$ cat src/rtl/btb_update_sched.sv
`default_nettype none
// ============================================================================
// btb_update_sched : BTB write-side scheduler. Detects mispredictions, queues
//                    updates in a 2-deep FIFO, arbitrates the BTB port, sweeps.
// Revision 1.0
// ============================================================================
module btb_update_sched #(
  parameter int ENTRIES       = 3,
  parameter int TAG_W         = 8,
  parameter int STARVE_LIMIT  = 3,
  localparam int IDX_W        = $clog2(ENTRIES)
) (
  input  logic             clk,
  input  logic             reset,
  input  logic             flush_all,
  input  logic             lookup_req,
  output logic             lookup_stall,
  input  logic             res_valid,
  output logic             res_ready,
  input  logic [31:0]      res_pc,
  input  logic [31:0]      res_target,
  input  logic             res_taken,
  input  logic             res_pred_taken,
  input  logic [31:0]      res_pred_bta,
  input  logic [IDX_W-1:0] res_hit_idx,
  output logic             btb_we,
  output logic [IDX_W-1:0] btb_idx,
  output logic             btb_wvalid,
  output logic [TAG_W-1:0] btb_wtag,
  output logic [31:0]      btb_wbta,
  output logic             mispredict,
  output logic [31:0]      redirect_pc,
  output logic             busy
);

  localparam int               CNT_W      = (STARVE_LIMIT < 1) ? 1 : $clog2(STARVE_LIMIT + 1);
  localparam logic [IDX_W-1:0] LAST_IDX   = IDX_W'(ENTRIES - 1);
  localparam logic [CNT_W-1:0] STARVE_MAX = CNT_W'(STARVE_LIMIT);

  typedef enum logic [0:0] {
    CLEAR = 1'b0,
    IDLE  = 1'b1
  } state_t;

  typedef struct packed {
    logic [IDX_W-1:0] idx;
    logic [TAG_W-1:0] tag;
    logic [31:0]      bta;
  } entry_t;

  state_t           state_q, state_d;
  logic [IDX_W-1:0] sweep_q, sweep_d;
  logic [IDX_W-1:0] victim_q, victim_d;
  logic [CNT_W-1:0] starve_q, starve_d;
  entry_t           fifo_q [2];
  entry_t           head, new_entry;
  logic             rd_ptr_q, wr_ptr_q;
  logic [1:0]       count_q, count_d;
  logic             enq, deq, fifo_clr;
  logic             accept, cond_a, cond_b, cond_c;
  logic             mispredict_q, mispredict_d;
  logic [31:0]      redirect_q, redirect_d;

  assign res_ready = !reset && (state_q == IDLE) && (count_q != 2'd2);
  assign accept    = res_valid && res_ready;

  assign cond_a = res_taken && !res_pred_taken;
  assign cond_b = !res_taken && res_pred_taken;
  assign cond_c = res_taken && res_pred_taken && (res_pred_bta != res_target);

  // Only a missing entry (a) or a stale target (c) needs a BTB write.
  assign enq           = accept && (cond_a || cond_c);
  assign new_entry.idx = cond_a ? victim_q : res_hit_idx;
  assign new_entry.tag = res_pc[TAG_W-1:0];
  assign new_entry.bta = res_target;
  assign head          = fifo_q[rd_ptr_q];
  assign count_d       = count_q + {1'b0, enq} - {1'b0, deq};

  assign mispredict_d = accept && (cond_a || cond_b || cond_c);
  assign redirect_d   = !mispredict_d ? redirect_q :
                        cond_b        ? res_pc + 32'd4 : res_target;

  assign mispredict  = mispredict_q;
  assign redirect_pc = redirect_q;

  always_comb begin
    state_d      = state_q;
    sweep_d      = sweep_q;
    victim_d     = victim_q;
    starve_d     = starve_q;
    deq          = 1'b0;
    fifo_clr     = 1'b0;
    btb_we       = 1'b0;
    btb_idx      = '0;
    btb_wvalid   = 1'b0;
    btb_wtag     = '0;
    btb_wbta     = '0;
    lookup_stall = 1'b0;
    busy         = 1'b0;
    if (!reset) begin
      case (state_q)
        CLEAR: begin
          btb_we       = 1'b1;
          btb_idx      = sweep_q;
          lookup_stall = 1'b1;
          busy         = 1'b1;
          starve_d     = '0;
          if (flush_all) begin
            sweep_d = '0;
          end else if (sweep_q == LAST_IDX) begin
            sweep_d = '0;
            state_d = IDLE;
          end else begin
            sweep_d = sweep_q + 1'b1;
          end
        end
        IDLE: begin
          busy = (count_q != 2'd0);
          if (count_q == 2'd0) begin
            starve_d = '0;
          end else if (!lookup_req) begin
            deq      = 1'b1;
            starve_d = '0;
          end else if (starve_q == STARVE_MAX) begin
            deq          = 1'b1;
            lookup_stall = 1'b1;
            starve_d     = '0;
          end else begin
            starve_d = starve_q + 1'b1;
          end
          if (deq) begin
            btb_we     = 1'b1;
            btb_idx    = head.idx;
            btb_wvalid = 1'b1;
            btb_wtag   = head.tag;
            btb_wbta   = head.bta;
          end
          if (enq && cond_a) begin
            victim_d = (victim_q == LAST_IDX) ? '0 : victim_q + 1'b1;
          end
          if (flush_all) begin
            state_d  = CLEAR;
            sweep_d  = '0;
            victim_d = '0;
            starve_d = '0;
            fifo_clr = 1'b1;
          end
        end
        default: state_d = CLEAR;
      endcase
    end
  end

  always_ff @(posedge clk) begin
    if (reset) begin
      state_q      <= CLEAR;
      sweep_q      <= '0;
      victim_q     <= '0;
      starve_q     <= '0;
      rd_ptr_q     <= 1'b0;
      wr_ptr_q     <= 1'b0;
      count_q      <= 2'd0;
      mispredict_q <= 1'b0;
      redirect_q   <= 32'd0;
    end else begin
      state_q      <= state_d;
      sweep_q      <= sweep_d;
      victim_q     <= victim_d;
      starve_q     <= starve_d;
      mispredict_q <= mispredict_d;
      redirect_q   <= redirect_d;
      if (fifo_clr) begin
        rd_ptr_q <= 1'b0;
        wr_ptr_q <= 1'b0;
        count_q  <= 2'd0;
      end else begin
        if (enq) wr_ptr_q <= ~wr_ptr_q;
        if (deq) rd_ptr_q <= ~rd_ptr_q;
        count_q <= count_d;
      end
    end
  end

  always_ff @(posedge clk) begin
    if (enq) fifo_q[wr_ptr_q] <= new_entry;
  end

endmodule
`default_nettype wire

$ cat config.mk
export PLATFORM = ihp-sg13g2
export DESIGN_NAME = btb_update_sched
export DESIGN_NICKNAME = d
export VERILOG_FILES = /design/src/rtl/btb_update_sched.sv
export SDC_FILE = /design/constraint.sdc
export NUM_CORES = 1
export LEC_CHECK = 0
export BUFFER_PORTS_ARGS = -buffer_cell sg13g2_buf_1
export CORE_MARGIN = 20
export CORE_UTILIZATION = 55
export CTS_CLUSTER_SIZE = 4
export DETAILED_ROUTE_END_ITERATION = 7
export PLACE_DENSITY_LB_ADDON = 0.15
export SYNTH_ARGS = -nofsm -noshare
export SYNTH_HDL_FRONTEND = slang
export SYNTH_SLANG_ARGS = --single-unit
$ cat constraint.sdc
create_clock -name clk -period 1.7 [get_ports clk]
set_input_delay 0.17 -clock clk [delete_from_list [all_inputs] [get_ports clk]]
set_output_delay 0.17 -clock clk [all_outputs]
set_load 0.005 [all_outputs]
$ cat ihp-sg13g2_excerpts/config.mk
# Some lines of ihp-sg13g2/config.mk
# A value set with ?= is a default, which the design's own settings replace.
export DONT_USE_CELLS += \
sg13g2_lgcp_1 \
sg13g2_sighold \
sg13g2_slgcp_1 \
sg13g2_dfrbp_2
export IO_PLACER_V ?= Metal2
export IO_PLACER_H ?= Metal3
export MIN_ROUTING_LAYER    ?= Metal2
export MAX_ROUTING_LAYER    ?= Metal5
$ cat ihp-sg13g2_excerpts/tech.lef
# Some lines of ihp-sg13g2/lef/sg13g2_tech.lef
LAYER Metal2
  TYPE ROUTING ;
  DIRECTION VERTICAL ;
  PITCH 0.48 ;
  WIDTH 0.20 ;
END Metal2
LAYER Metal3
  TYPE ROUTING ;
  DIRECTION HORIZONTAL ;
  PITCH 0.42 ;
  WIDTH 0.20 ;
END Metal3
LAYER Metal4
  TYPE ROUTING ;
  DIRECTION VERTICAL ;
  PITCH 0.48 ;
  WIDTH 0.20 ;
END Metal4
LAYER Metal5
  TYPE ROUTING ;
  DIRECTION HORIZONTAL ;
  PITCH 0.42 ;
  WIDTH 0.20 ;
END Metal5
# Some lines of ihp-sg13g2/lef/sg13g2_stdcell.lef
SITE CoreSite
  CLASS CORE ;
  SIZE 0.48 BY 3.78 ;
END CoreSite
$ cat ihp-sg13g2_excerpts/setRC.tcl
# Some lines of ihp-sg13g2/setRC.tcl
# Resistance in kohm and capacitance in pF, per um of wire. Final timing uses extracted values instead.
set_layer_rc -layer Metal2 -resistance 2.53519E-03 -capacitance 1.69121E-04
set_layer_rc -layer Metal3 -resistance 1.54329E-03 -capacitance 1.82832E-04
set_layer_rc -layer Metal4 -resistance 6.31424E-04 -capacitance 1.66454E-04
set_layer_rc -layer Metal5 -resistance 6.84051E-04 -capacitance 8.57431E-05
set_wire_rc -signal -resistance 2.07259E-03 -capacitance 1.73072E-04
set_wire_rc -clock -resistance 2.48603E-03 -capacitance 1.44812E-04
$ cat ihp-sg13g2_excerpts/cells.lib
/* Excerpt of the cell library that the flow read, with its values unchanged. It holds, for a
   selection of cell families, the type with the most total area after synthesis. It also covers
   part of the worst setup path after synthesis. Delay tables are given for some arcs of that path,
   cut to the rows and columns near its slews and loads. Where several tables fit an arc's edges,
   the slowest sets its delay; tables that set no delay on this path are left out. Other cells,
   attributes and tables are omitted. */
/* ihp-sg13g2/lib/sg13g2_stdcell_typ_1p20V_25C.lib */
library (sg13g2_stdcell_typ_1p20V_25C) {
  delay_model : table_lookup;
  capacitive_load_unit (1,pf);
  leakage_power_unit : "1pW";
  time_unit : "1ns";
  voltage_unit : "1V";
  nom_temperature : 25;
  nom_voltage : 1.2;
  operating_conditions (sg13g2_stdcell_typ_1p20V_25C) {
    process : 1;
    temperature : 25;
    voltage : 1.2;
  }
  lu_table_template (TIMING_DELAY_7x7ds1) {
    variable_1 : input_net_transition;
    variable_2 : total_output_net_capacitance;
  }
  cell (sg13g2_a21oi_1) {
    area : 9.072;
    cell_leakage_power : 114.477;
    pin (Y) {
      direction : "output";
      function : "!((A1*A2)+B1)";
    }
    pin (A1) {
      direction : "input";
      capacitance : 0.00301392;
      rise_capacitance : 0.00298592;
      fall_capacitance : 0.00304192;
    }
    pin (A2) {
      direction : "input";
      capacitance : 0.00304949;
      rise_capacitance : 0.00309582;
      fall_capacitance : 0.00300316;
    }
    pin (B1) {
      direction : "input";
      capacitance : 0.00287829;
      rise_capacitance : 0.0029488;
      fall_capacitance : 0.00280779;
    }
  }
  cell (sg13g2_buf_8) {
    area : 23.5872;
    pin (X) {
      direction : "output";
      function : "A";
      timing () {
        related_pin : "A";
        timing_sense : positive_unate;
        timing_type : combinational;
        cell_fall (TIMING_DELAY_7x7ds1) {
          index_1 ("0.0186, 0.0966, 0.174");
          index_2 ("0.001, 0.1872, 0.312");
          values ( \
            "0.0630408, 0.128584, 0.164302", \
            "0.100198, 0.166951, 0.202729", \
            "0.124937, 0.193854, 0.229647" \
          );
        }
      }
    }
    pin (A) {
      direction : "input";
      capacitance : 0.00856578;
      rise_capacitance : 0.00870885;
      fall_capacitance : 0.00842272;
    }
  }
  cell (sg13g2_dfrbpq_1) {
    area : 48.9888;
    cell_leakage_power : 510.516;
    pin (Q) {
      direction : "output";
      function : "IQ";
    }
    pin (CLK) {
      direction : "input";
      capacitance : 0.00276968;
      rise_capacitance : 0.00296935;
      fall_capacitance : 0.00253673;
    }
    pin (D) {
      direction : "input";
      capacitance : 0.00141962;
      rise_capacitance : 0.00140953;
      fall_capacitance : 0.00142972;
    }
    pin (RESET_B) {
      direction : "input";
      capacitance : 0.00508666;
      rise_capacitance : 0.00509659;
      fall_capacitance : 0.00507838;
    }
    ff (IQ,IQN) {
      clear : "RESET_B'";
      clocked_on : "CLK";
      next_state : "D";
    }
  }
  cell (sg13g2_inv_4) {
    area : 10.8864;
    pin (Y) {
      direction : "output";
      function : "!(A)";
      timing () {
        related_pin : "A";
        timing_sense : negative_unate;
        timing_type : combinational;
        cell_fall (TIMING_DELAY_7x7ds1) {
          index_1 ("0.0186, 0.0966, 0.174");
          index_2 ("0.001, 0.0936, 0.156");
          values ( \
            "0.0162646, 0.0721143, 0.106943", \
            "0.0319803, 0.117677, 0.155566", \
            "0.0399339, 0.151627, 0.196367" \
          );
        }
      }
    }
    pin (A) {
      direction : "input";
      capacitance : 0.0112211;
      rise_capacitance : 0.0114223;
      fall_capacitance : 0.0110198;
    }
  }
  cell (sg13g2_mux2_1) {
    area : 18.144;
    cell_leakage_power : 246.339;
    pin (X) {
      direction : "output";
      function : "(!S*A0)+(S*A1)";
    }
    pin (A0) {
      direction : "input";
      capacitance : 0.00278055;
      rise_capacitance : 0.00282301;
      fall_capacitance : 0.00273808;
    }
    pin (A1) {
      direction : "input";
      capacitance : 0.00288461;
      rise_capacitance : 0.0029269;
      fall_capacitance : 0.00284232;
    }
    pin (S) {
      direction : "input";
      capacitance : 0.00505031;
      rise_capacitance : 0.00509659;
      fall_capacitance : 0.00500403;
    }
  }
  cell (sg13g2_nand2_1) {
    area : 7.2576;
    cell_leakage_power : 81.2456;
    pin (Y) {
      direction : "output";
      function : "!(A*B)";
    }
    pin (A) {
      direction : "input";
      capacitance : 0.00288593;
      rise_capacitance : 0.00292764;
      fall_capacitance : 0.00284422;
    }
    pin (B) {
      direction : "input";
      capacitance : 0.00297812;
      rise_capacitance : 0.00309603;
      fall_capacitance : 0.0028602;
    }
  }
  cell (sg13g2_nand4_1) {
    area : 10.8864;
    pin (Y) {
      direction : "output";
      function : "!(A*B*C*D)";
      timing () {
        related_pin : "D";
        timing_sense : negative_unate;
        timing_type : combinational;
        cell_fall (TIMING_DELAY_7x7ds1) {
          index_1 ("0.0966, 0.174");
          index_2 ("0.001, 0.0234");
          values ( \
            "0.108794, 0.289985", \
            "0.1265, 0.313436" \
          );
        }
      }
    }
    pin (A) {
      direction : "input";
      capacitance : 0.00287103;
      rise_capacitance : 0.00290247;
      fall_capacitance : 0.00283958;
    }
    pin (B) {
      direction : "input";
      capacitance : 0.00301034;
      rise_capacitance : 0.00310698;
      fall_capacitance : 0.00291369;
    }
    pin (C) {
      direction : "input";
      capacitance : 0.00302907;
      rise_capacitance : 0.00313842;
      fall_capacitance : 0.00291972;
    }
    pin (D) {
      direction : "input";
      capacitance : 0.00299934;
      rise_capacitance : 0.00312127;
      fall_capacitance : 0.00287742;
    }
  }
  cell (sg13g2_nor4_1) {
    area : 10.8864;
    pin (Y) {
      direction : "output";
      function : "!(A+B+C+D)";
      timing () {
        related_pin : "A";
        timing_sense : negative_unate;
        timing_type : combinational;
        cell_rise (TIMING_DELAY_7x7ds1) {
          index_1 ("0.0186, 0.0966, 0.174");
          index_2 ("0.001, 0.0234");
          values ( \
            "0.11587, 0.382602", \
            "0.141161, 0.408673", \
            "0.158012, 0.427982" \
          );
        }
      }
    }
    pin (A) {
      direction : "input";
      capacitance : 0.00298675;
      rise_capacitance : 0.0029524;
      fall_capacitance : 0.00302109;
    }
    pin (B) {
      direction : "input";
      capacitance : 0.003003;
      rise_capacitance : 0.00299387;
      fall_capacitance : 0.00301212;
    }
    pin (C) {
      direction : "input";
      capacitance : 0.00297233;
      rise_capacitance : 0.00298617;
      fall_capacitance : 0.00295848;
    }
    pin (D) {
      direction : "input";
      capacitance : 0.00283259;
      rise_capacitance : 0.00292446;
      fall_capacitance : 0.00274073;
    }
  }
  cell (sg13g2_o21ai_1) {
    area : 9.072;
    pin (Y) {
      direction : "output";
      function : "!((A1+A2)*B1)";
      timing () {
        related_pin : "B1";
        timing_sense : negative_unate;
        timing_type : combinational;
        when : "(!A1 * A2)";
        cell_rise (TIMING_DELAY_7x7ds1) {
          index_1 ("0.0186, 0.0966");
          index_2 ("0.001, 0.0234, 0.039");
          values ( \
            "0.0262113, 0.103863, 0.156151", \
            "0.049992, 0.147256, 0.200681" \
          );
        }
      }
    }
    pin (A1) {
      direction : "input";
      capacitance : 0.00337155;
      rise_capacitance : 0.00346418;
      fall_capacitance : 0.00327892;
    }
    pin (A2) {
      direction : "input";
      capacitance : 0.0033406;
      rise_capacitance : 0.00352754;
      fall_capacitance : 0.00315366;
    }
    pin (B1) {
      direction : "input";
      capacitance : 0.00320963;
      rise_capacitance : 0.00329962;
      fall_capacitance : 0.00311964;
    }
  }
  cell (sg13g2_or3_1) {
    area : 12.7008;
    pin (X) {
      direction : "output";
      function : "(A+B+C)";
      timing () {
        related_pin : "C";
        timing_sense : positive_unate;
        timing_type : combinational;
        cell_fall (TIMING_DELAY_7x7ds1) {
          index_1 ("0.0186, 0.0966");
          index_2 ("0.001, 0.0234, 0.039");
          values ( \
            "0.11264, 0.18736, 0.225768", \
            "0.141305, 0.216676, 0.254781" \
          );
        }
      }
    }
    pin (A) {
      direction : "input";
      capacitance : 0.00259423;
      rise_capacitance : 0.00260481;
      fall_capacitance : 0.00258366;
    }
    pin (B) {
      direction : "input";
      capacitance : 0.00252763;
      rise_capacitance : 0.00256438;
      fall_capacitance : 0.00249088;
    }
    pin (C) {
      direction : "input";
      capacitance : 0.00240308;
      rise_capacitance : 0.00249939;
      fall_capacitance : 0.00230678;
    }
  }
  cell (sg13g2_xor2_1) {
    area : 14.5152;
    cell_leakage_power : 184.817;
    pin (X) {
      direction : "output";
      function : "(A^B)";
      timing () {
        related_pin : "A";
        timing_sense : positive_unate;
        timing_type : combinational;
        when : "!B";
        cell_fall (TIMING_DELAY_7x7ds1) {
          index_1 ("0.0186, 0.0966");
          index_2 ("0.001, 0.0234");
          values ( \
            "0.0876569, 0.14919", \
            "0.116582, 0.179129" \
          );
        }
      }
    }
    pin (A) {
      direction : "input";
      capacitance : 0.00574527;
      rise_capacitance : 0.00581365;
      fall_capacitance : 0.00567688;
    }
    pin (B) {
      direction : "input";
      capacitance : 0.00513561;
      rise_capacitance : 0.00521677;
      fall_capacitance : 0.00505445;
    }
  }
}
* Word-level counts from Yosys, hierarchy flattened
Memory sizes are Yosys's and may differ from the RTL's. A register that Yosys moved wholly into a read port is not among the register bits. Index checks and enable logic that the tools add are counted.
Cells by class: add/sub/neg operators 6, multiplexer cells 52, equal/unequal tests 6, reductions and logical operators 21, bitwise gates (word level) 3
Operator list (number):
- $mux 32 | 4
- $add 32x3->32 const B | 1
- $ne 32x32->1 | 1
- $mux 2 | 13
- $mux 1 | 25
- $mux 8 | 3
- $pmux 2 s2 | 3
- $logic_and 1x1->1 | 10
- $pmux 1 s2 | 4
- $add 2x1->2 const B | 3
- $eq 2x2->1 const B | 3
- $ne 2x2->1 const B | 2
- $reduce_bool 2->1 | 2
- $logic_not 1->1 | 3
- $logic_or 1x1->1 | 3
- $not 1->1 | 3
- $add 2x1->2 | 1
- $logic_not 2->1 | 1
- $reduce_and 2->1 | 1
- $reduce_or 2->1 | 1
- $sub 2x1->2 | 1
Storage, ports and cells: output and inout bits 80, word-level logic and storage cells 98, memory bits (writable) 84, register bits 44, memories kept 1, input bits 105
Memories:
- fifo_q | words 2, width 42, read ports 1, clocked after Yosys merged registers in 1, write ports 1, RTL line 55 | entry_t fifo_q [2];

* Logic depth before layout (Yosys ltp)
word-level depth 10, mapped depth 10, depth with buffers taken out 9

* Least setup slack after synthesis
OpenSTA, ideal clock, no wires.
kind input to register, start point in res_target[19], end point reg redirect_q[29] (netlist: redirect_pc[29]), library setup time 0.127 ns, path buffers 1, path slack 0.288 ns, stages 10, data required time 1.573 ns, arrival time 1.285 ns, path through xor2_1 nor4_1 nand4_1 nor4_2 nor2_2 nor2_2 inv_4 buf_8 or3_1 o21ai_1
On the way: longest elaborated chain between the ends 4
RTL lines:
- start: declaration | RTL line 21 | input logic [31:0] res_target,
- $ne 32x32->1 | RTL line 69 | assign cond_c = res_taken && res_pred_taken && (res_pred_bta != res_target);
- $logic_and 1x1->1 | RTL line 69
- $logic_or 1x1->1 | RTL line 79 | assign mispredict_d = accept && (cond_a || cond_b || cond_c);
- $logic_and 1x1->1 | RTL line 79
- end signal: assignment | RTL line 171 | redirect_q <= redirect_d;
- end: declaration | RTL line 62 | logic [31:0] redirect_q, redirect_d;
No other way between the ends. A chain may end at the register's enable or synchronous reset.

* Worst setup path after layout
start point in res_target[5], end point reg redirect_q[25] (netlist: redirect_pc[25])
Same word-level chain as after synthesis.

* The excerpt's cells in the synthesized netlist
Cells by type:
- dfrbpq_1 | number 129, area 6319.6 µm²
- mux2_1 | number 93, area 1687.4 µm²
- nand2_1 | number 80, area 580.6 µm²
- a21oi_1 | number 62, area 562.5 µm²
- xor2_1 | number 38, area 551.6 µm²
- o21ai_1 | number 45, area 408.2 µm²
- buf_8 | number 10, area 235.9 µm²
- nor4_1 | number 11, area 119.8 µm²
- nand4_1 | number 10, area 108.9 µm²
- or3_1 | number 1, area 12.7 µm²
- inv_4 | number 1, area 10.9 µm²
- other types (19) | number 253, area 2275.0 µm²
- total | number 733, area 12872.9 µm²

* Cell delays on the worst setup path before layout
OpenSTA, ideal clock, no wires.
Launch: kind input to register, input arrival 0.1700 ns
Arcs:
- xor2_1 | timing arc A->X, edge in and out fall->fall, input transition 0.0000 ns, fanout 1, output load 0.0030 pF, cell delay 0.0863 ns, output arrival 0.2563 ns
- nor4_1 | timing arc A->Y, edge in and out fall->rise, input transition 0.0369 ns, fanout 1, output load 0.0031 pF, cell delay 0.1471 ns, output arrival 0.4034 ns
- nand4_1 | timing arc D->Y, edge in and out rise->fall, input transition 0.1165 ns, fanout 1, output load 0.0058 pF, cell delay 0.1527 ns, output arrival 0.5561 ns
- nor4_2 | timing arc A->Y, edge in and out fall->rise, input transition 0.1131 ns, fanout 3, output load 0.0127 pF, cell delay 0.2110 ns, output arrival 0.7670 ns
- nor2_2 | timing arc B->Y, edge in and out rise->fall, input transition 0.1727 ns, fanout 5, output load 0.0166 pF, cell delay 0.0929 ns, output arrival 0.8600 ns
- nor2_2 | timing arc A->Y, edge in and out fall->rise, input transition 0.0637 ns, fanout 4, output load 0.0267 pF, cell delay 0.1337 ns, output arrival 0.9936 ns
- inv_4 | timing arc A->Y, edge in and out rise->fall, input transition 0.1312 ns, fanout 4, output load 0.0162 pF, cell delay 0.0515 ns, output arrival 1.0451 ns
- buf_8 | timing arc A->X, edge in and out fall->fall, input transition 0.0364 ns, fanout 10, output load 0.0356 pF, cell delay 0.0838 ns, output arrival 1.1289 ns
- or3_1 | timing arc C->X, edge in and out fall->fall, input transition 0.0294 ns, fanout 1, output load 0.0031 pF, cell delay 0.1237 ns, output arrival 1.2525 ns
- o21ai_1 | timing arc B1->Y, edge in and out fall->rise, input transition 0.0349 ns, fanout 1, output load 0.0014 pF, cell delay 0.0327 ns, output arrival 1.2852 ns
End of the path: arrival time 1.2852 ns, data required time 1.5729 ns, path slack 0.2877 ns

==> impl_metrics.ini <==
[hold_path]
hp-start = res_pc[0]
hold_class = in -> reg
whs_path_depth = 2
worstHoldEndpoint = fifo_q[0][32]

[synthesis]
synth_comb_area_leader = simple AND/OR/NAND/NOR gates
synthesis.area_um2 = 12870
ys_seq_area_share_pct = 49.09
synthXorXnorAreaFrac_pct = 7.104
syn_inst = 733
yosysUniqueCellTypes = 30
synth_mux_area_share_pct = 13.11
ys_warn_count = 1
ys_seq_elements = 129
post_synth_and_or_nand_nor_area_fraction_pct = 17.38
synth_compound_area_share_pct = 8.229
synth.avg_cell_area_um2 = 17.56

[sta]
setup_tns_ns = 0
fin_worst_skew_ns = 0.003480
worst_pin_slew_ns = 0.3469
setup_viol = 0
slew_viol_final = 0
max_freq_mhz = 630.7
finalCritPeriodShare_pct = 93.27
maxSlewHeadroom_pct = 86.16
drv_fanout = 1
finalHoldViolCount = 0
fin_ws_ns = 0.1144
rsz0062_at_grt = false
period_minus_slack_ns = 1.586

[placed_design]
post-dp-hpwl_mm = 26.08
io_buffers = 184
dpl_cell_area_um2 = 15680
dp_slack_ns = -0.1700
routabilityCongestion = 0.5352

[floorplanning]
die_y_um = 193.0
start_util_pct = 57.21
coreArea_um2 = 22500
pin_count = 185
die-area_um2 = 37250
fp.dieW_um = 193.0
tapCellCount = 0
rows = 39

[critical_path]
slowest_stage = nor4_1
cp_max_fo = 4
end_kind = register
cp_top_family = simple AND/OR/NAND/NOR gates
worstPathBufferInverterCount = 4
cpPeakStageDelay_ns = 0.32
reg2reg_from = state_q
cp_data_required_time_ns = 1.94
crit_arrival_ns = 1.83
rr_worst_depth = 8
crit_chain = buf_1 -> xor2_1 -> nor4_1 -> nand4_1 -> nor4_2 -> nor2_2 -> buf_4 -> nor2_2 -> inv_4 -> buf_1 -> nor3_1 -> nand2b_1
rrSetupSlack_ns = 0.25
setup.worst_path.start_class = input pin
crit_type = in -> reg
r2r-end = fifo_q[1][14]

[cells_and_area]
fin_util_pct = 76.56
area_delta_synth_final_pct = 33.83
nets = 1267
diodes = 0
drive_gt1_share_pct = 7.494
fin_area_um2 = 17230
fill_cells = 1008

[routing]
finalWirelength_mm = 31.73
wl_metal3_mm = 13.79
wl_metal4_um = 827
metal2_length_mm = 17.11
top_layer = Metal4
vias = 6263
final_antenna_net_count = 0
drc = 0
drt-initial-drc-count = 392
vias_per_cell = 5.394
wl_per_cell_um = 27.33
drtPass1Iterations = 4

[grt]
gr-total-overflow = 0
antenna_found_initial = 0
grt_max_degree = 17
grt_first_pass_wirelength_mm = 46.57
grt_pass1_vias = 6461
grtUsageTotal_pct = 11.36

[clocking]
htree_levels = 5
cts_root_buf = buf_8
numCtsBuffers = 49
clk_latency_ns = 0.37
cts_max_path_buffers = 3
postCtsSetupBuffers = 0
clk_pin_slew_worst_paths_ns = 0.02
cts_tree = done
cts.sinks = 129

[run]
maxCapViolCount = 0

[pwr]
peakVddDrop_v = 0.009244
leakage_nw = 439.7
power_density_nw_per_um2 = 502.0
p_total_mw = 8.648

[run_status]
status = finished with violations
violations = fanout limit
logic make-up after synthesis:
kind of cell    Yosys count
simple gates            265
flops                   129
compound gates          115
mux                      93
buf+inv                  67
xor+xnor                 63
other cells               1
registers in the layout, summed over array words and instances (netlist names), named ones only:
| register | cells |
|---|---|
| rd_ptr_q | 1 |
| fifo_q | 84 |
| state_q | 1 |
| mispredict | 1 |
| victim_q | 2 |
| count_q | 2 |
| starve_q | 2 |
| sweep_q | 2 |
| redirect_pc | 32 |
| wr_ptr_q | 1 |
stage by stage:
| stage | cells | hold WS [ns] |
|---|---|---|
| 2_1_floorplan | 861 | 0.2281 |
| 3_3_place_gp | 1110 | 0.2807 |
| 3_5_place_dp | 1110 | 0.2851 |
| 4_1_cts | 1161 | 0.006578 |
| 5_1_grt | 1161 | 0.01080 |
| 6_report | 1161 | 0.03338 |
synthesized netlist by cell type:
master    number  area, um^2
nor2b_1       49       444.5
nand3_1        7       63.50
inv_4          1       10.89
a21o_1         1       12.70
a21oi_1       62       562.5
buf_2          6       54.43
nand2b_1      11       99.79
nor4_1        11       119.8
and2_1         5       45.36
o21ai_1       45       408.2
nand2_1       80       580.6
nand3b_1       2       25.40
xor2_1        38       551.6
nor2_1        65       471.7
or3_1          1       12.70
and4_1         5       72.58
buf_4          2       29.03
xnor2_1       25       362.9
nand4_1       10       108.9
mux2_1        93        1687
and3_1         1       12.70
nor3_1        15       136.1
a22oi_1        7       75.94
buf_1         31       225.0
dfrbpq_1     129        6320
inv_1         17       92.53
tiehi          1       7.258
nor4_2         1       21.77
buf_8         10       235.9
nor2_2         2       21.77
metal layers:
metal,vias to the layer above,track usage (%)
Metal1,3326,-
Metal2,2801,28.84
Metal3,136,17.77
Metal4,0,0.06047
Metal5,-,0
how the worst max path moves through the flow:
stage | from | endpoint | slack, ns | cells after the start
floorplan | res_target[19] | redirect_pc[29] | 0.29 | 10
global placement | res_target[5] | redirect_pc[25] | -0.15 | 12
detailed placement | res_target[5] | redirect_pc[25] | -0.17 | 12
CTS | count_q[0] | btb_wbta[11] | 0.05 | 7
global route | state_q | btb_wtag[3] | 0.03 | 7
finish | res_target[5] | redirect_pc[25] | 0.11 | 12
where the power goes:
part	internal [mW]	switching, mW
Combinational	0.197	0.261
Clock	2.79	1.15
Sequential	4.23	0.0275
layout by cell type (no fill, tap or decap):
cell	count
nand2_1	79
nand3_1	7
nor4_1	10
nor2b_1	49
buf_4	14
xor2_1	38
a22oi_1	7
buf_16	16
nor4_2	2
buf_8	42
nand2b_1	11
and4_1	5
inv_1	18
inv_4	1
a21o_1	1
dlygate4sd3_1	1
buf_2	8
tiehi	129
mux2_1	93
o21ai_1	45
nand4_1	10
buf_1	267
and2_1	5
or3_1	1
nand2_2	1
and3_1	1
xnor2_1	25
dfrbpq_1	129
nor2_1	64
nor3_1	15
nand3b_1	2
a21oi_1	62
nor2_2	3
what timing repair did:
| action | 4_1_cts | 5_1_grt |
|---|---|---|
| endpoints found under the hold margin | 2 | 0 |
| setup endpoints to repair | 1 | 41 |
| gates resized for setup | 1 | 5 |
| hold buffers | 1 | 0 |
layout make-up:
cell class	instances	area, um^2	share of cell area (%)
clock inverters	1	5.443	0.03160
repair buffers	299	2442	14.18
inverters	18	103.4	0.6003
multi-input cells	536	5917	34.34
flip-flops and latches	129	6320	36.68
tie cells	129	936.2	5.434
clock buffers	49	1504	8.731
Note: power is estimated with default switching activity, not from simulation.
